===== config.mk =====
export PLATFORM = asap7
export DESIGN_NAME = systolic_result_collector
export DESIGN_NICKNAME = d
export VERILOG_FILES = /design/src/rtl/systolic_result_collector_pkg.sv /design/src/rtl/systolic_result_collector_result_fifo.sv /design/src/rtl/systolic_result_collector.sv
export SDC_FILE = /design/constraint.sdc
export NUM_CORES = 1
export LEC_CHECK = 0
export ABC_AREA = 1
export BUFFER_PORTS_ARGS = -buffer_cell BUFx4_ASAP7_75t_R
export CAP_MARGIN = 20
export CORE_ASPECT_RATIO = 1.5
export CORE_UTILIZATION = 45
export CORNER = WC
export DETAILED_ROUTE_END_ITERATION = 8
export PLACE_DENSITY = 0.7
export RECOVER_POWER = 100
export REMOVE_ABC_BUFFERS = 1
export SYNTH_ARGS = -nofsm -noshare
export SYNTH_HDL_FRONTEND = slang
export SYNTH_SLANG_ARGS = --single-unit
export TNS_END_PERCENT = 5

===== constraint.sdc =====
# times in ps, capacitances in fF
create_clock -name clk -period 550 [get_ports clk]
set_input_delay 27.5 -clock clk [delete_from_list [all_inputs] [get_ports clk]]
set_output_delay 27.5 -clock clk [all_outputs]
set_load 2 [all_outputs]

===== src/rtl/systolic_result_collector_pkg.sv =====
// Shared definitions for the systolic array result path: default geometry,
// the packed result-row type and the sticky status flags.
package systolic_result_collector_pkg;

  localparam int DEFAULT_N_COLS     = 4;
  localparam int DEFAULT_DATA_W     = 8;
  localparam int DEFAULT_FIFO_DEPTH = 4;
  localparam int ROW_COUNT_W        = 16;

  typedef logic [DEFAULT_N_COLS*DEFAULT_DATA_W-1:0] row_t;

  typedef struct packed {
    logic overflow;
    logic skew_err;
  } flags_t;

  // Index width for a power-of-two buffer; never narrower than one bit.
  function automatic int ptr_bits(input int depth);
    return (depth < 2) ? 1 : $clog2(depth);
  endfunction

endpackage


===== src/rtl/systolic_result_collector_result_fifo.sv =====
// Synchronous FIFO holding aligned result rows; the head entry is visible
// without a read request and reads as zero while empty.
module result_fifo
  import systolic_result_collector_pkg::*;
#(
  parameter int WIDTH = 32,
  parameter int DEPTH = 4
) (
  input  logic             clk,
  input  logic             rst,
  input  logic             clear,
  input  logic             push,
  input  logic [WIDTH-1:0] push_data,
  input  logic             pop,
  output logic [WIDTH-1:0] pop_data,
  output logic             full,
  output logic             empty,
  output logic             push_ok,
  output logic             drop
);

  localparam int AW = ptr_bits(DEPTH);

  logic [WIDTH-1:0] mem [DEPTH];
  logic [AW:0]      wr_ptr_reg;
  logic [AW:0]      rd_ptr_reg;
  logic             pop_ok;

  // Extra pointer bit tells a full buffer from an empty one.
  assign empty   = (wr_ptr_reg == rd_ptr_reg);
  assign full    = (wr_ptr_reg[AW] != rd_ptr_reg[AW]) &&
                   (wr_ptr_reg[AW-1:0] == rd_ptr_reg[AW-1:0]);
  assign pop_ok  = pop && !empty;
  assign push_ok = push && (!full || pop_ok);
  assign drop    = push && full && !pop_ok;

  always_ff @(posedge clk or negedge rst) begin
    if (!rst) begin
      wr_ptr_reg <= '0;
      rd_ptr_reg <= '0;
    end else if (clear) begin
      wr_ptr_reg <= '0;
      rd_ptr_reg <= '0;
    end else begin
      if (push_ok) wr_ptr_reg <= wr_ptr_reg + {{AW{1'b0}}, 1'b1};
      if (pop_ok)  rd_ptr_reg <= rd_ptr_reg + {{AW{1'b0}}, 1'b1};
    end
  end

  always_ff @(posedge clk) begin
    if (push_ok && !clear) mem[wr_ptr_reg[AW-1:0]] <= push_data;
  end

  assign pop_data = empty ? '0 : mem[rd_ptr_reg[AW-1:0]];

endmodule


===== src/rtl/systolic_result_collector.sv =====
// De-skews the diagonal wavefront leaving the bottom PE row into whole
// result rows and buffers them for a ready/valid consumer.
module systolic_result_collector
  import systolic_result_collector_pkg::*;
#(
  parameter int N_COLS     = DEFAULT_N_COLS,
  parameter int DATA_W     = DEFAULT_DATA_W,
  parameter int FIFO_DEPTH = DEFAULT_FIFO_DEPTH
) (
  input  logic                     clk,
  input  logic                     rst,
  input  logic                     clear,
  input  logic [N_COLS-1:0]        col_valid_in,
  input  logic [N_COLS*DATA_W-1:0] col_data_in,
  output logic                     res_valid,
  input  logic                     res_ready,
  output logic [N_COLS*DATA_W-1:0] res_data,
  output logic [ROW_COUNT_W-1:0]   row_count,
  output logic                     overflow,
  output logic                     skew_err
);

  localparam int ROW_W = N_COLS * DATA_W;

  logic [N_COLS-1:0] aligned_valid;
  logic [ROW_W-1:0]  aligned_data;

  // Column c arrives c cycles late, so it gets c fewer stages than column 0.
  for (genvar gi = 0; gi < N_COLS; gi++) begin : g_col
    localparam int STAGES = N_COLS - gi;

    logic              valid_pipe_reg [STAGES];
    logic [DATA_W-1:0] data_pipe_reg  [STAGES];

    always_ff @(posedge clk or negedge rst) begin
      if (!rst) begin
        for (int s = 0; s < STAGES; s++) begin
          valid_pipe_reg[s] <= 1'b0;
          data_pipe_reg[s]  <= '0;
        end
      end else if (clear) begin
        for (int s = 0; s < STAGES; s++) begin
          valid_pipe_reg[s] <= 1'b0;
          data_pipe_reg[s]  <= '0;
        end
      end else begin
        valid_pipe_reg[0] <= col_valid_in[gi];
        data_pipe_reg[0]  <= col_data_in[gi*DATA_W +: DATA_W];
        for (int s = 1; s < STAGES; s++) begin
          valid_pipe_reg[s] <= valid_pipe_reg[s-1];
          data_pipe_reg[s]  <= data_pipe_reg[s-1];
        end
      end
    end

    assign aligned_valid[gi]                 = valid_pipe_reg[STAGES-1];
    assign aligned_data[gi*DATA_W +: DATA_W] = data_pipe_reg[STAGES-1];
  end

  logic all_valid;
  logic any_valid;
  logic fifo_empty;
  logic fifo_full;
  logic push_ok;
  logic drop;
  logic pop;

  assign all_valid = &aligned_valid;
  assign any_valid = |aligned_valid;
  assign res_valid = !fifo_empty;
  assign pop       = res_valid && res_ready;

  result_fifo #(
    .WIDTH (ROW_W),
    .DEPTH (FIFO_DEPTH)
  ) u_result_fifo (
    .clk       (clk),
    .rst       (rst),
    .clear     (clear),
    .push      (all_valid),
    .push_data (aligned_data),
    .pop       (pop),
    .pop_data  (res_data),
    .full      (fifo_full),
    .empty     (fifo_empty),
    .push_ok   (push_ok),
    .drop      (drop)
  );

  flags_t                 flags_reg;
  flags_t                 flags_next;
  logic [ROW_COUNT_W-1:0] row_count_reg;
  logic [ROW_COUNT_W-1:0] row_count_next;

  always_comb begin
    flags_next     = flags_reg;
    row_count_next = row_count_reg;
    if (drop) flags_next.overflow = 1'b1;
    // A partial wavefront means an upstream column lost or gained a beat.
    if (any_valid && !all_valid) flags_next.skew_err = 1'b1;
    if (push_ok) row_count_next = row_count_reg + {{(ROW_COUNT_W-1){1'b0}}, 1'b1};
  end

  always_ff @(posedge clk or negedge rst) begin
    if (!rst) begin
      flags_reg     <= '0;
      row_count_reg <= '0;
    end else if (clear) begin
      flags_reg     <= '0;
      row_count_reg <= '0;
    end else begin
      flags_reg     <= flags_next;
      row_count_reg <= row_count_next;
    end
  end

  assign row_count = row_count_reg;
  assign overflow  = flags_reg.overflow;
  assign skew_err  = flags_reg.skew_err;

  logic unused_full;
  assign unused_full = fifo_full;

endmodule


# ---- Word-level counts from Yosys, hierarchy flattened
# Memories as Yosys holds them, arrays and structs flattened.
# Cells that the tools add are included.
dict set report op_classes {
  addsub 3
  mul 0
  n_div 0
  order_cmp 0
  eq_ne 3
  shifts 0
  mux 20
  bitwise_logic 0
  reduce_logical 20
}
# op count
set ops {}
lappend ops {{32-bit two-way mux} 2}
lappend ops {{16-bit two-way mux} 3}
lappend ops {{24-bit two-way mux} 1}
lappend ops {{16-bit by 1-bit adder with 16-bit output (second input constant)} 1}
lappend ops {{3-bit two-way mux} 5}
lappend ops {{1-bit logical AND} 8}
lappend ops {{8-bit two-way mux} 1}
lappend ops {{2-bit nonzero test} 4}
lappend ops {{3-bit by 1-bit adder with 3-bit output (second input constant)} 2}
lappend ops {{1-bit zero test} 5}
lappend ops {{1-bit two-way mux} 5}
lappend ops {{2-bit two-way mux} 2}
lappend ops {{4-bit two-way mux} 1}
lappend ops {{4-bit AND reduction} 1}
lappend ops {{4-bit OR reduction} 1}
lappend ops {{3-bit == test} 1}
lappend ops {{2-bit == test} 1}
lappend ops {{1-bit logical OR} 1}
lappend ops {{1-bit != test} 1}
dict set report word_totals {
  reg_bits 114
  latchBits 0
  ramBits 128
  romBits 0
  input_bits 40
  out_inout_bits 51
  word_cells 72
  mem_count 1
}
# name words word_bits read_ports rd_clocked_by_memory_dff wr line
set memory_table {}
lappend memory_table {u_result_fifo.mem 4 32 1 0 1 systolic_result_collector_result_fifo.sv:24} ;# logic [WIDTH-1:0] mem [DEPTH];

# ---- Logic depth before layout (Yosys ltp)
# Gate-level depths: netlist of run 1.
dict set report logic_depth {
  word_depth 9
  mapped_depth 8
  mapped_depth_nobuf 7
}

# ---- By module
# Synthesis of run 1 repeated with hierarchy kept, for this count alone.
dict set report hier_totals {
  cells_unflattened 1214
  area_unflattened_um2 174.158
}
# mod n_inst cells_each area_per_inst_um2 seq_area_each_um2
set by_module_without_submodules {}
lappend by_module_without_submodules {result_fifo 1 865 113.097 39.599}
lappend by_module_without_submodules {systolic_result_collector 1 349 61.061 40.941}

# ---- Worst setup path after synthesis of run 1
# OpenSTA, ideal clock, no wires.
dict set report synth_timing {
  path_type {reg2reg}
  from {register u_result_fifo.wr_ptr_reg[0]}
  to {register row_count_reg[8], in the netlist row_count[8]}
  setup_time_ps 42.0
  arrival_ps 394.3
  required_ps 508.0
  path_slack_ps 113.6
  stages_incl_launch_ff 8
  n_path_buf 2
  synth_period_minus_slack_ps 436.4
  cell_sequence {DFFASRHQNx1 -> BUFx4f -> XOR2x2 -> NOR2x1 -> AOI21x1 -> NAND2x2 -> BUFx6f -> OAI22x1}
}
dict set report synth_via {
  elab_chain_cells 7
  elab_cells_between_ends 10
  cone_classes {eq/ne: 2; reduce/logical: 8}
}
# element line
set synth_rtl {}
lappend synth_rtl {{start: declaration} systolic_result_collector_result_fifo.sv:25} ;# logic [AW:0] wr_ptr_reg;
lappend synth_rtl {{start signal: assignment} systolic_result_collector_result_fifo.sv:45} ;# if (push_ok) wr_ptr_reg <= wr_ptr_reg + {{AW{1'b0}}, 1'b1};
lappend synth_rtl {{3-bit == test} systolic_result_collector_result_fifo.sv:30} ;# assign empty = (wr_ptr_reg == rd_ptr_reg);
lappend synth_rtl {{1-bit zero test} {systolic_result_collector_result_fifo.sv:33, systolic_result_collector.sv:70}}
lappend synth_rtl {{1-bit logical AND} systolic_result_collector.sv:71} ;# assign pop = res_valid && res_ready;
lappend synth_rtl {{1-bit logical AND} systolic_result_collector_result_fifo.sv:33} ;# assign pop_ok = pop && !empty;
lappend synth_rtl {{1-bit logical OR (*)} systolic_result_collector_result_fifo.sv:34} ;# assign push_ok = push && (!full || pop_ok);
lappend synth_rtl {{1-bit logical AND (*)} systolic_result_collector_result_fifo.sv:34}
lappend synth_rtl {{2-bit nonzero test (no line) (*)} n/a}
lappend synth_rtl {{end signal: assignment} systolic_result_collector.sv:113} ;# row_count_reg <= row_count_next;
lappend synth_rtl {{end: declaration} systolic_result_collector.sv:92} ;# logic [ROW_COUNT_W-1:0] row_count_reg;
# Mark *: on every way between the ends. The rest lies on a longest branch, timed or not.
# A chain may end at the register's enable or synchronous reset.

# ---- Worst setup path in the final report of run 1
dict set report layout_timing {
  from {register u_result_fifo.rd_ptr_reg[1]}
  to {output res_data[6]}
}
dict set report layout_via {
  elab_chain_cells 2
  elab_cells_between_ends 3
  cone_classes {eq/ne: 1; mux: 1; memory: 1}
}
# element line
set layout_rtl {}
lappend layout_rtl {{start: declaration} systolic_result_collector_result_fifo.sv:26} ;# logic [AW:0] rd_ptr_reg;
lappend layout_rtl {{start signal: assignment} systolic_result_collector_result_fifo.sv:46} ;# if (pop_ok) rd_ptr_reg <= rd_ptr_reg + {{AW{1'b0}}, 1'b1};
lappend layout_rtl {{memory 4 x 32 bit / 3-bit == test (equally long branches)} n/a}
lappend layout_rtl {{32-bit two-way mux (*)} systolic_result_collector_result_fifo.sv:54} ;# assign pop_data = empty ? '0 : mem[rd_ptr_reg[AW-1:0]];
lappend layout_rtl {{end: declaration} systolic_result_collector.sv:17} ;# output logic [N_COLS*DATA_W-1:0] res_data,
# Marks and branches as above.

==> impl_summary.txt, run 1 <==
----------------------------------------------------
[Finish]
  FILL cells ... 1824
  Max reg flops ... roughly 130
  Fin cells ... between 1500 and 2000
  Final Instance Area ... 188 sq um
  Area grow syn2layout ... 18.5%
  Fraction of final layout cells sized beyond drive strength 1 ... 30.0%
  Final net count ... 1407
  Antenna diodes ... 0

[Global route]
  First-pass GRT wire length ... 4.83 mm
  Maximum number of pins on one net before global-route repair ... 55
  Via count of the first global-routing pass ... between 9000 and 10000
  Overall overflow remaining after global route ... 0
  Total routing resource utilization after global routing ... 8.66%

[STA]
  Actual transition at the worst max-transition pin ... between 400 and 500 ps
  Finish-stage setup viols ... 0
  Minimum period implied by the final worst setup slack ... 533 ps
  Max_slew headroom ... -44.9%
  F_max ... 1870 MHz
  Worst setup slack after layout ... 16.6 ps
  Final critical-path share of the clock period ... 97.0%
  Number of hold violations in the final report ... 0
  Clock skew after layout ... between 10 and 15 ps
  Total Negative Setup Slacks ... 0 ps
  Final Max Tran Viols ... 108

[Drt]
  Post-Route WL ... 3.06 mm
  Number of design-rule violations left by the first detailed-router iteration ... 144
  Wire length on M2 ... 1.10 mm
  Remaining DRCs ... 0
  Via density per instance ... roughly 6.5
  WL M3 ... 1.65 mm
  Number of antenna-violating nets in the routed design ... 0
  Routed wire per std cell ... 1.98 microns
  First-pass iteration count of the detailed router ... 4
  Via count ... around 10000
  Sum of M4 wire segment lengths after detailed routing ... 249 microns

[Placed design]
  RD Place Congestion ... 0.571
  Placement Setup Slack ... 50.5 ps
  Placed cell count ... 1418
  Placement-stage cell area ... 175 sq um
  Buffers added on ports ... 90
  HPWL after DPL ... 1.91 mm

[Clock tree]
  H-Tree Depth ... 1
  Clock latency reported for the late side of the worst-skew pair ... 117 ps
  TritonCTS clock tree ... built
  Buffer depth of the longest clock path ... 3
  Clk sink count ... between 200 and 250
  CTS clk-pin slew, worst paths ... roughly 25 ps
  Number of buffers created by CTS ... 14
  Root buffer selected by CTS ... BUFx8_ASAP7_75t_R

[Synthesis]
  Most used flip-flop cell after synthesis ... DFFHQNx1_ASAP7_75t_R
  Synthesized cell area ... about 160 sq um
  Syn_area_per_cell ... 0.147 sq um
  Most frequent cell after synthesis ... OAI21x1_ASAP7_75t_R
  Async set-or-reset flop fraction in the synthesized netlist ... approximately 47%
  Top post-synthesis cells by count ... OAI21x1_ASAP7_75t_R (233), INVx1_ASAP7_75t_R (165), DFFHQNx1_ASAP7_75t_R (128)
  Largest cells by area after synthesis ... DFFASRHQNx1_ASAP7_75t_R (27%), DFFHQNx1_ASAP7_75t_R (24%), OAI21x1_ASAP7_75t_R (17%)
  Number of synthesis warnings ... 1
  Register area share after synthesis ... between 50% and 60%
  Number of register bits inferred by synthesis ... 242
  Unique cell type count in the Yosys netlist ... 28
  Gate count of the mapped netlist ... 1080
  Fraction of synthesized cell area taken by the top area cell type ... 27.3%
  Cell type contributing the most total cell area after synthesis ... DFFASRHQNx1_ASAP7_75t_R

[Critical path]
  Crit path DAT ... around 510 ps
  Delay of the slowest cell on the worst path ... roughly 110 ps
  Largest delay share family, worst path ... flip-flops
  CP required ... roughly 520 ps
  Largest driver fanout on the critical path ... 25
  Critical path class ... flip-flop to output pin
  Endpoint type of the worst setup path ... output pin
  Startpoint type of the worst setup path ... flip-flop
  Sum of buffers and inverters on the critical path ... 2
  Endpoint of the worst register-to-register path ... u_result_fifo.mem[0][0]$_DFFE_PP_
  Worst R2R Path Depth ... 8
  Sequence of cells on the critical path ... XOR2x2 > NOR2x1 > NAND2x1 > BUFx5 > OA21x2 > BUFx4
  Worst setup slack for register-to-register paths ... ~30 ps
  Worst path slowest cell ... DFFASRHQNx1_ASAP7_75t_R
  Critical R2R Launch ... u_result_fifo.rd_ptr_reg[2]$_DFFE_PN0P_

[Power]
  Design Power ... a little under 700 uW
  Pwr per Cell Area ... 3630 nW/um^2
  Maximum resistive drop on vdd ... between 2000 and 3000 uV
  Static Leakage ... 2.34 uW

[Die]
  Core Box Area ... 347 sq um
  Number of rows created at floorplan ... between 80 and 90
  Die ar. ... 432 sq um
  Die extent in x ... 17.3 microns
  Num ports ... 91
  Die outline height ... 25.0 microns
  Effective utilization at floorplan ... 45.7%

[Worst hold path]
  Worst Hold Depth ... 4
  Worst hold path type ... primary input to flip-flop
  Hold Crit Endpoint ... g_col[0].data_pipe_reg[25]$_DFF_PN0_
  Worst min-delay path startpoint ... col_data_in[1]

[Run status]
  Failing checks ... slew limit
  Result of the run ... finished with violations

[Flow run]
  Number of max-capacitance violations reported ... 0

----------------------------------------------------
==> through the flow <==
step                util (%)  hold WS, ps
global route            54.1        0.372
finish                  54.1         2.20
CTS                     54.0        0.843
floorplan                  -       -0.748
detailed placement      50.5         64.1
global placement        50.5         66.7
==> how the worst max path moves through the flow <==
| stage | slack, ps | startpoint | to | depth (start not counted) |
|---|---|---|---|---|
| after detailed placement | 50 | u_result_fifo.wr_ptr_reg[0]$_DFFE_PN0P_ | row_count[1]$_DFFE_PN0P_ | 7 |
| after global placement | 64 | u_result_fifo.wr_ptr_reg[0]$_DFFE_PN0P_ | u_result_fifo.wr_ptr_reg[1]$_DFFE_PN0P_ | 7 |
| after global routing | -1 | u_result_fifo.rd_ptr_reg[1]$_DFFE_PN0P_ | res_data[16] | 6 |
| after CTS | 3 | u_result_fifo.rd_ptr_reg[1]$_DFFE_PN0P_ | res_data[22] | 6 |
| after floorplan | -340 | u_result_fifo.rd_ptr_reg[0]$_DFFE_PN0P_ | u_result_fifo.mem[0][0]$_DFFE_PP_ | 6 |
| final | 17 | u_result_fifo.rd_ptr_reg[1]$_DFFE_PN0P_ | res_data[6] | 6 |
==> cells by family (layout without fill, tap and decap cells) <==
| kind of cell | count (synthesis) | count (layout) | synth area share [%] |
|---|---|---|---|
| AND/OR/NAND/NOR | 203 | 203 | 11.6 |
| AO/OA/AOI/OAI | 389 | 389 | 28.1 |
| flip-flops | 242 | 242 | 50.9 |
| buffers and inverters | 235 | 417 | 8.42 |
| other | 1 | 114 | 0.0276 |
| XOR/XNOR | 10 | 10 | 1.01 |
==> cell type report <==
class	count	area, sq um	share of cell area, %
clock buffers	21	5.18	2.76
inverters	165	7.28	3.88
multi-input cells	602	64.4	34.4
clock inverters	3	0.233	0.124
flip-flops and latches	242	80.5	42.9
tie cells	114	4.99	2.66
repair buffers	228	20.0	10.7
well taps	168	4.90	2.61
==> placed cells by master (no fill, tap or decap), drive strengths merged <==
| master | instances |
|---|---|
| AND2 | 40 |
| AND3 | 6 |
| AND4 | 1 |
| AO21 | 6 |
| AO22 | 32 |
| AO31 | 1 |
| AOI21 | 11 |
| AOI211 | 1 |
| BUF | 249 |
| DFFASRHQN | 114 |
| DFFHQN | 128 |
| INV | 168 |
| NAND2 | 63 |
| NAND3 | 4 |
| NOR2 | 84 |
| NOR3 | 3 |
| OA21 | 102 |
| OAI21 | 233 |
| OAI22 | 3 |
| OR2 | 1 |
| OR3 | 1 |
| TIEHI | 114 |
| XNOR2 | 3 |
| XOR2 | 7 |
==> routing by layer <==
layer	vias to the layer above	GRT usage, %	share of wire [%]
M6	0	0	0
M4	61	1.85	8.1
M5	0	1.49	2.1
M7	-	0	0
M2	5686	18.9	36
M1	3912	-	-
M3	438	19.5	54
==> power by group <==
| group | internal [uW] | switching [uW] |
|---|---|---|
| Combinational | 17.5 | 19.0 |
| Clock | 154 | 138 |
| Sequential | 344 | 5.66 |
| Total | 516 | 163 |
==> worst register-to-register path: stages (launching register included) <==
cell	delay, ps
DFFASRHQNx1_ASAP7_75t_R	108
INVx1_ASAP7_75t_R	45
NAND2x1_ASAP7_75t_R	22
AOI21x1_ASAP7_75t_R	28
AOI21x1_ASAP7_75t_R	40
NAND2x2_ASAP7_75t_R	33
BUFx3_ASAP7_75t_R	121
OAI21x1_ASAP7_75t_R	71
OAI21x1_ASAP7_75t_R	19
==> timing repair <==
item | in CTS | in global routing
setup endpoints to repair | 32 | 32
setup buffers | 2 | 3
hold buffers | 89 | 6
gates cloned | 0 | 1
hold endpoints to repair | 105 | 6
Power figures use the tool's default switching activity.
==> run 2, diff against run 1 <==
--- a/config.mk
+++ b/config.mk
@@ -9,11 +9,14 @@
 export BUFFER_PORTS_ARGS = -buffer_cell BUFx4_ASAP7_75t_R
 export CAP_MARGIN = 20
+export CELL_PAD_IN_SITES_DETAIL_PLACEMENT = 1
+export CELL_PAD_IN_SITES_GLOBAL_PLACEMENT = 1
 export CORE_ASPECT_RATIO = 1.5
 export CORE_UTILIZATION = 45
 export CORNER = WC
 export DETAILED_ROUTE_END_ITERATION = 8
-export PLACE_DENSITY = 0.7
+export PLACE_DENSITY = 0.81
 export RECOVER_POWER = 100
 export REMOVE_ABC_BUFFERS = 1
+export SETUP_SLACK_MARGIN = 10.0
 export SYNTH_ARGS = -nofsm -noshare
 export SYNTH_HDL_FRONTEND = slang
==> constraint.sdc (replaced) <==
# times in ps, capacitances in fF
create_clock -name clk -period 550 [get_ports clk]
set_input_delay 0 -clock clk [delete_from_list [all_inputs] [get_ports clk]]
set_output_delay 0 -clock clk [all_outputs]
set_load 2 [all_outputs]
==> run 2 against run 1 <==
Against the previous run: the flow still finishes with violations (slew limit); core utilization grew 1.1 points; combinational power grew 13%; sequential power is essentially flat; final area grew 2.0%; via count grew 2.3%; final cell count grew 2.9%; register-to-register slack gained 29 ps; critical path depth grew 1; maximum frequency grew 0.78%; critical endpoint is now res_data[16]; largest cell class unchanged.
==> impl_summary.txt, run 2 (synthesized netlist as in run 1, its figures left out) <==
----------------------------------------------------
[Finish]
  Fraction of final layout cells sized beyond drive strength 1 ... 32.3% (was 30.0%)
  Most frequent cells in the layout ... OAI21x1_ASAP7_75t_R (233), BUFx2_ASAP7_75t_R (163), INVx1_ASAP7_75t_R (162), DFFHQNx1_ASAP7_75t_R (128) (was OAI21x1_ASAP7_75t_R (233), INVx1_ASAP7_75t_R (161), DFFHQNx1_ASAP7_75t_R (128), BUFx2_ASAP7_75t_R (124))
  Register area ... 80.5 sq um (unchanged)
  Antenna diodes ... 0 (unchanged)
  FILL cells ... 2344 (was 1824)
  Max reg flops ... 128 (unchanged)
  Area grow syn2layout ... 20.9% (was 18.5%)
  Multi-input gate area ... 64.6 sq um (was 64.4 sq um)
  Final net count ... 1452 (was 1407)
  Utilization after layout ... 55.2% (was 54.1%)
  Most common cell after layout, fill and taps aside ... OAI21x1_ASAP7_75t_R (unchanged)

[Clock tree]
  Clk sink count ... 242 (unchanged)
  Buffer depth of the longest clock path ... 3 (unchanged)
  Clock latency reported for the late side of the worst-skew pair ... 118 ps (was 117 ps)
  Number of buffers created by CTS ... 14 (unchanged)
  H-Tree Depth ... 1 (unchanged)
  TritonCTS clock tree ... built (unchanged)
  CTS clk-pin slew, worst paths ... 24 ps (was 25 ps)
  Root buffer selected by CTS ... BUFx8_ASAP7_75t_R (unchanged)

[STA]
  Max_slew headroom ... -9.45% (was -44.9%)
  Clock skew after layout ... 12.7 ps (was 10.9 ps)
  Total Negative Setup Slacks ... 0 ps (unchanged)
  Final critical-path share of the clock period ... 96.2% (was 97.0%)
  Number of hold violations in the final report ... 0 (unchanged)
  F_max ... 1890 MHz (was 1870 MHz)
  Worst setup slack after layout ... 20.7 ps (was 16.6 ps)
  Unrepaired setup endpoints after global routing ... true
  Finish-stage setup viols ... 0 (unchanged)
  Actual transition at the worst max-transition pin ... 350 ps (was 464 ps)
  Minimum period implied by the final worst setup slack ... 529 ps (was 533 ps)
  Hold_ws ... 3.77 ps (was 2.20 ps)
  Final Max Tran Viols ... 44 (was 108)

[Worst hold path]
  Hold Crit Endpoint ... g_col[0].data_pipe_reg[30]$_DFF_PN0_ (was g_col[0].data_pipe_reg[25]$_DFF_PN0_)
  Worst min-delay path startpoint ... col_data_in[6] (was col_data_in[1])
  Worst hold path type ... primary input to flip-flop (unchanged)
  Worst Hold Depth ... 5 (was 4)

[Drt]
  Via density per instance ... 6.50 (was 6.54)
  Routed wire per std cell ... 2.03 microns (was 1.98 microns)
  Remaining DRCs ... 0 (unchanged)
  Post-Route WL ... 3.23 mm (was 3.06 mm)
  Number of design-rule violations left by the first detailed-router iteration ... 136 (was 144)
  Via count ... 10300 (was 10100)
  Number of antenna-violating nets in the routed design ... 0 (unchanged)
  First-pass iteration count of the detailed router ... 3 (was 4)

[Placed design]
  Placement Setup Slack ... 60.3 ps (was 50.5 ps)
  HPWL after DPL ... 2.04 mm (was 1.91 mm)
  RD Place Congestion ... 0.547 (was 0.571)
  Buffers added on ports ... 90 (unchanged)

[Run status]
  Failing checks ... slew limit (unchanged)
  Result of the run ... finished with violations (unchanged)

[Power]
  Static Leakage ... 2.40 uW (was 2.34 uW)
  Design Power ... 694 uW (was 681 uW)
  Pwr per Cell Area ... 3630 nW/um^2 (about the same)
  Maximum resistive drop on vdd ... 2770 uV (was 2660 uV)

[Critical path]
  Endpoint type of the worst setup path ... output pin (unchanged)
  Sequence of cells on the critical path ... BUFx10 > INVx2 > NOR2x2 > BUFx6f > AO22x1 > OA21x2 > BUFx4 (was XOR2x2 > NOR2x1 > NAND2x1 > BUFx5 > OA21x2 > BUFx4)
  Largest driver fanout on the critical path ... 25 (unchanged)
  Endpoint of the worst register-to-register path ... u_result_fifo.wr_ptr_reg[0]$_DFFE_PN0P_ (was u_result_fifo.mem[0][0]$_DFFE_PP_)
  CP required ... 550 ps (was 523 ps)
  Crit path DAT ... 529 ps (was 506 ps)
  Startpoint type of the worst setup path ... flip-flop (unchanged)
  Critical R2R Launch ... u_result_fifo.rd_ptr_reg[1]$_DFFE_PN0P_ (was u_result_fifo.rd_ptr_reg[2]$_DFFE_PN0P_)
  Delay of the slowest cell on the worst path ... 116 ps (was 114 ps)
  Worst path slowest cell ... DFFASRHQNx1_ASAP7_75t_R (unchanged)
  Worst R2R Path Depth ... 7 (was 8)
  Critical path class ... flip-flop to output pin (unchanged)
  Sum of buffers and inverters on the critical path ... 4 (was 2)
  Worst setup slack for register-to-register paths ... 59 ps (was 30 ps)
  Largest delay share family, worst path ... buffers and inverters (was flip-flops)

[Flow run]
  Number of max-capacitance violations reported ... 0 (unchanged)

[Die]
  Effective utilization at floorplan ... 45.7% (unchanged)
  Die ar. ... 432 sq um (unchanged)
  Die extent in x ... 17.3 microns (unchanged)
  Die outline height ... 25.0 microns (unchanged)
  Number of rows created at floorplan ... 84 (unchanged)
  Core Box Area ... 347 sq um (unchanged)
  Num ports ... 91 (unchanged)

[Global route]
  Via count of the first global-routing pass ... 10500 (was 9445)
  First-pass GRT wire length ... 5.25 mm (was 4.83 mm)
  Total routing resource utilization after global routing ... 9.30% (was 8.66%)
  Maximum number of pins on one net before global-route repair ... 45 (was 55)
  Overall overflow remaining after global route ... 0 (unchanged)

----------------------------------------------------
[run 2: worst max-delay path by stage]
| stage | from | end | slack (ps) | cells past startpoint |
|---|---|---|---|---|
| floorplan | u_result_fifo.rd_ptr_reg[0]$_DFFE_PN0P_ | u_result_fifo.mem[0][0]$_DFFE_PP_ | -340 | 6 |
| finish | u_result_fifo.rd_ptr_reg[0]$_DFFE_PN0P_ | res_data[16] | 21 | 7 |
| global route | u_result_fifo.rd_ptr_reg[0]$_DFFE_PN0P_ | res_data[19] | 3 | 7 |
| global placement | u_result_fifo.rd_ptr_reg[0]$_DFFE_PN0P_ | u_result_fifo.mem[1][6]$_DFFE_PP_ | 69 | 8 |
| CTS | u_result_fifo.rd_ptr_reg[1]$_DFFE_PN0P_ | res_data[15] | 15 | 6 |
| detailed placement | u_result_fifo.rd_ptr_reg[0]$_DFFE_PN0P_ | u_result_fifo.mem[3][26]$_DFFE_PP_ | 60 | 8 |
[run 2: timing repair]
item / 4_1_cts / 5_1_grt
cloned: 0 / 1
setup buffers: 0 / 2
hold buffers: 144 / 0
endpoints found under the setup margin: 32 / 28
endpoints found under the hold margin: 107 / 0
[run 2: metal layers]
metal  GRT usage, %  vias up  wire [microns]
M1                -     4002               -
M2             19.6     5921            1170
M3             22.1      352            1810
M4             1.63       51             201
M5             1.25        0              54
M6                0        0               0
M7                0        -               0
[run 2: stage by stage]
stage          cells  area [sq um]
2_1_floorplan   1123           157
3_3_place_gp    1417           175
3_5_place_dp    1417           175
4_1_cts         1585           191
5_1_grt         1588           191
6_report        1588           191
[run 2: report_power, final]
group          internal (uW)  switching [uW]  total, uW
registers                344            5.82        350
clock network            163             138        301
logic                   21.0            20.4       43.1
[run 2: area by class of cell]
| type | count | share of cell area [%] |
|---|---|---|
| tie cells | 114 | 2.61 |
| clock inverters | 4 | 0.137 |
| well taps | 168 | 2.56 |
| repair buffers | 273 | 12.3 |
| clock buffers | 20 | 2.82 |
| flip-flops and latches | 242 | 42.1 |
| inverters | 165 | 3.80 |
| multi-input cells | 602 | 33.7 |
[run 2: worst register-to-register path: stages (launching register included)]
cell and delay [ps]:
DFFASRHQNx1_ASAP7_75t_R 116, XOR2x2_ASAP7_75t_R 66, NOR2x1_ASAP7_75t_R 26, AOI21x1_ASAP7_75t_R 48
BUFx2_ASAP7_75t_R 83, NOR2x1_ASAP7_75t_R 50, INVx1_ASAP7_75t_R 62, OAI21x1_ASAP7_75t_R 24
==> run 3, diff against run 2 <==
Settings changed: BUFFER_PORTS_ARGS -buffer_cell BUFx4_ASAP7_75t_R to -buffer_cell BUFx2_ASAP7_75t_R.
==> run 3 against run 2 <==
Against the previous run: the run still ends with slew limit unresolved; core utilization is 0.61 points lower; clock power is 4% lower; count of clock-buffer cells in the layout is 1 lower; flip-flop and latch count stayed put; highest routed layer unchanged.
==> impl_summary.txt, run 3 (synthesized netlist as in run 1, its figures left out) <==
----------------------------------------------------
[Drt]
  Via count ... 10400 (was 10300)
  Via density per instance ... 6.49 (was 6.50)
  Post-Route WL ... 3.33 mm (was 3.23 mm)
  Sum of M4 wire segment lengths after detailed routing ... 205 microns (was 201 microns)
  First-pass iteration count of the detailed router ... 3 (unchanged)
  Wire length on M2 ... 1.19 mm (was 1.17 mm)
  Remaining DRCs ... 0 (unchanged)
  Routed wire per std cell ... 2.09 microns (was 2.03 microns)
  WL M3 ... 1.88 mm (was 1.81 mm)
  Number of antenna-violating nets in the routed design ... 0 (unchanged)
  Number of design-rule violations left by the first detailed-router iteration ... 162 (was 136)

[Die]
  Die extent in x ... 17.3 microns (unchanged)
  Die outline height ... 25.0 microns (unchanged)
  Effective utilization at floorplan ... 45.7% (unchanged)
  Number of rows created at floorplan ... 84 (unchanged)
  Die ar. ... 432 sq um (unchanged)
  Num ports ... 91 (unchanged)
  Core Box Area ... 347 sq um (unchanged)

[STA]
  F_max ... 1880 MHz (was 1890 MHz)
  Clock skew after layout ... 11.5 ps (was 12.7 ps)
  Number of hold violations in the final report ... 0 (unchanged)
  Worst setup slack after layout ... 17.4 ps (was 20.7 ps)
  Max_slew headroom ... -41.3% (was -9.45%)
  Hold_ws ... 11.6 ps (was 3.77 ps)
  Final critical-path share of the clock period ... 96.8% (was 96.2%)
  Minimum period implied by the final worst setup slack ... 533 ps (was 529 ps)
  Actual transition at the worst max-transition pin ... 452 ps (was 350 ps)
  Total Negative Setup Slacks ... 0 ps (unchanged)
  Unrepaired setup endpoints after global routing ... true (unchanged)
  Final Max Tran Viols ... 85 (was 44)
  Finish-stage setup viols ... 0 (unchanged)

[Worst hold path]
  Worst hold path type ... primary input to flip-flop (unchanged)

[Power]
  Pwr per Cell Area ... 3600 nW/um^2 (was 3630 nW/um^2)
  Static Leakage ... 2.28 uW (was 2.40 uW)
  Maximum resistive drop on vdd ... 2840 uV (was 2770 uV)

[Critical path]
  Delay of the slowest cell on the worst path ... 119 ps (was 116 ps)
  CP required ... 635 ps (was 550 ps)
  Largest driver fanout on the critical path ... 31 (was 25)
  Sum of buffers and inverters on the critical path ... 1 (was 4)
  Critical path class ... flip-flop to flip-flop (was flip-flop to output pin)
  Crit path DAT ... 618 ps (was 529 ps)
  Worst path slowest cell ... DFFASRHQNx1_ASAP7_75t_R (unchanged)
  Cell repeated most along the worst path ... OAI21x1_ASAP7_75t_R
  Startpoint type of the worst setup path ... flip-flop (unchanged)
  Largest delay share family, worst path ... flip-flops (was buffers and inverters)
  Sequence of cells on the critical path ... XOR2x2 > NOR2x1 > AOI21x1 > NAND2x2 > BUFx3 > OAI21x1 > OAI21x1 (was BUFx10 > INVx2 > NOR2x2 > BUFx6f > AO22x1 > OA21x2 > BUFx4)
  Endpoint type of the worst setup path ... flip-flop (was output pin)

[Global route]
  Via count of the first global-routing pass ... 10500 (about the same)
  Maximum number of pins on one net before global-route repair ... 53 (was 45)
  Overall overflow remaining after global route ... 0 (unchanged)
  First-pass GRT wire length ... 5.29 mm (was 5.25 mm)
  Total routing resource utilization after global routing ... 9.42% (was 9.30%)

[Finish]
  Fraction of final layout cells sized beyond drive strength 1 ... 32.8% (was 32.3%)
  Most frequent cells in the layout ... BUFx2_ASAP7_75t_R (265), OAI21x1_ASAP7_75t_R (233), INVx1_ASAP7_75t_R (161), DFFHQNx1_ASAP7_75t_R (128) (was OAI21x1_ASAP7_75t_R (233), BUFx2_ASAP7_75t_R (163), INVx1_ASAP7_75t_R (162), DFFHQNx1_ASAP7_75t_R (128))
  Max reg flops ... 128 (unchanged)
  Fin cells ... 1599 (was 1588)
  Antenna diodes ... 0 (unchanged)
  Most common cell after layout, fill and taps aside ... BUFx2_ASAP7_75t_R (was OAI21x1_ASAP7_75t_R)
  Area grow syn2layout ... 19.5% (was 20.9%)
  Final net count ... 1463 (was 1452)
  Utilization after layout ... 54.6% (was 55.2%)

[Clock tree]
  Root buffer selected by CTS ... BUFx8_ASAP7_75t_R (unchanged)
  CTS clk-pin slew, worst paths ... 26 ps (was 24 ps)
  Buffer depth of the longest clock path ... 3 (unchanged)
  Number of buffers created by CTS ... 14 (unchanged)
  H-Tree Depth ... 1 (unchanged)
  Clk sink count ... 242 (unchanged)
  Clock latency reported for the late side of the worst-skew pair ... 117 ps (was 118 ps)
  TritonCTS clock tree ... built (unchanged)

[Placed design]
  Placement Setup Slack ... 61.2 ps (was 60.3 ps)
  HPWL after DPL ... 2.04 mm (about the same)
  Buffers added on ports ... 90 (unchanged)
  RD Place Congestion ... 0.557 (was 0.547)
  Placed cell count ... 1414 (was 1417)

[Run status]
  Failing checks ... slew limit (unchanged)
  Result of the run ... finished with violations (unchanged)

[Flow run]
  Number of max-capacitance violations reported ... 0 (unchanged)

----------------------------------------------------
[run 3: worst reg2reg max path, delay by kind of cell (launching register included)]
family	cells	stage delay (ps)
AO/OA/AOI/OAI	3	111
XOR/XNOR	1	59
buffers and inverters	1	116
flip-flops	1	119
AND/OR/NAND/NOR	2	96
[run 3: layout make-up]
class	count	area (sq um)
fillers	2408	157
flip-flops and latches	242	80.5
multi-input cells	602	64.5
repair buffers	284	21.7
inverters	165	7.29
tie cells	114	4.99
clock buffers	19	4.93
well taps	168	4.90
clock inverters	5	0.379
[run 3: worst paths after layout]
path | startpoint | end | cells past startpoint | slack [ps]
max in group asynchronous | rst | g_col[0].data_pipe_reg[19]$_DFF_PN0_ | 7 | 280
worst min register to register | g_col[1].data_pipe_reg[10]$_DFF_PN0_ | aligned_data[10]$_DFF_PN0_ | 1 | 64
worst max register to register | u_result_fifo.rd_ptr_reg[0]$_DFFE_PN0P_ | u_result_fifo.mem[3][25]$_DFFE_PP_ | 7 | 17
min in group asynchronous | rst | g_col[3].data_pipe_reg[7]$_DFF_PN0_ | 6 | 66
worst min-delay path | res_ready | u_result_fifo.rd_ptr_reg[0]$_DFFE_PN0P_ | 6 | 12
worst max-delay path | u_result_fifo.rd_ptr_reg[0]$_DFFE_PN0P_ | u_result_fifo.mem[3][25]$_DFFE_PP_ | 7 | 17
[run 3: layer usage]
| layer | vias up | share of wire [%] | global-route usage [%] |
|---|---|---|---|
| M7 | - | 0 | 0 |
| M6 | 0 | 0 | 0 |
| M3 | 368 | 56 | 22.8 |
| M4 | 53 | 6.1 | 1.72 |
| M2 | 5935 | 36 | 19.2 |
| M5 | 0 | 1.7 | 1.31 |
| M1 | 4024 | - | - |
[run 3: through the flow]
stage | total power [uW] | cell area, sq um
floorplan | 374 | 157
global placement | 387 | 172
detailed placement | 388 | 172
CTS | 684 | 189
global route | 698 | 189
finish | 680 | 189
[run 3: timing repair]
item                                    in CTS  in global routing
cloned                                       0                  1
hold buffers                               156                  0
endpoints found under the setup margin      32                 32
endpoints found under the hold margin      121                  0
setup buffers                                0                  4
[run 3: report_power, final]
part	switching, uW	internal (uW)	leakage (uW)
clock network	139	148	0.110
registers	5.90	344	0.545
logic	20.9	19.8	1.63
total	166	512	2.28
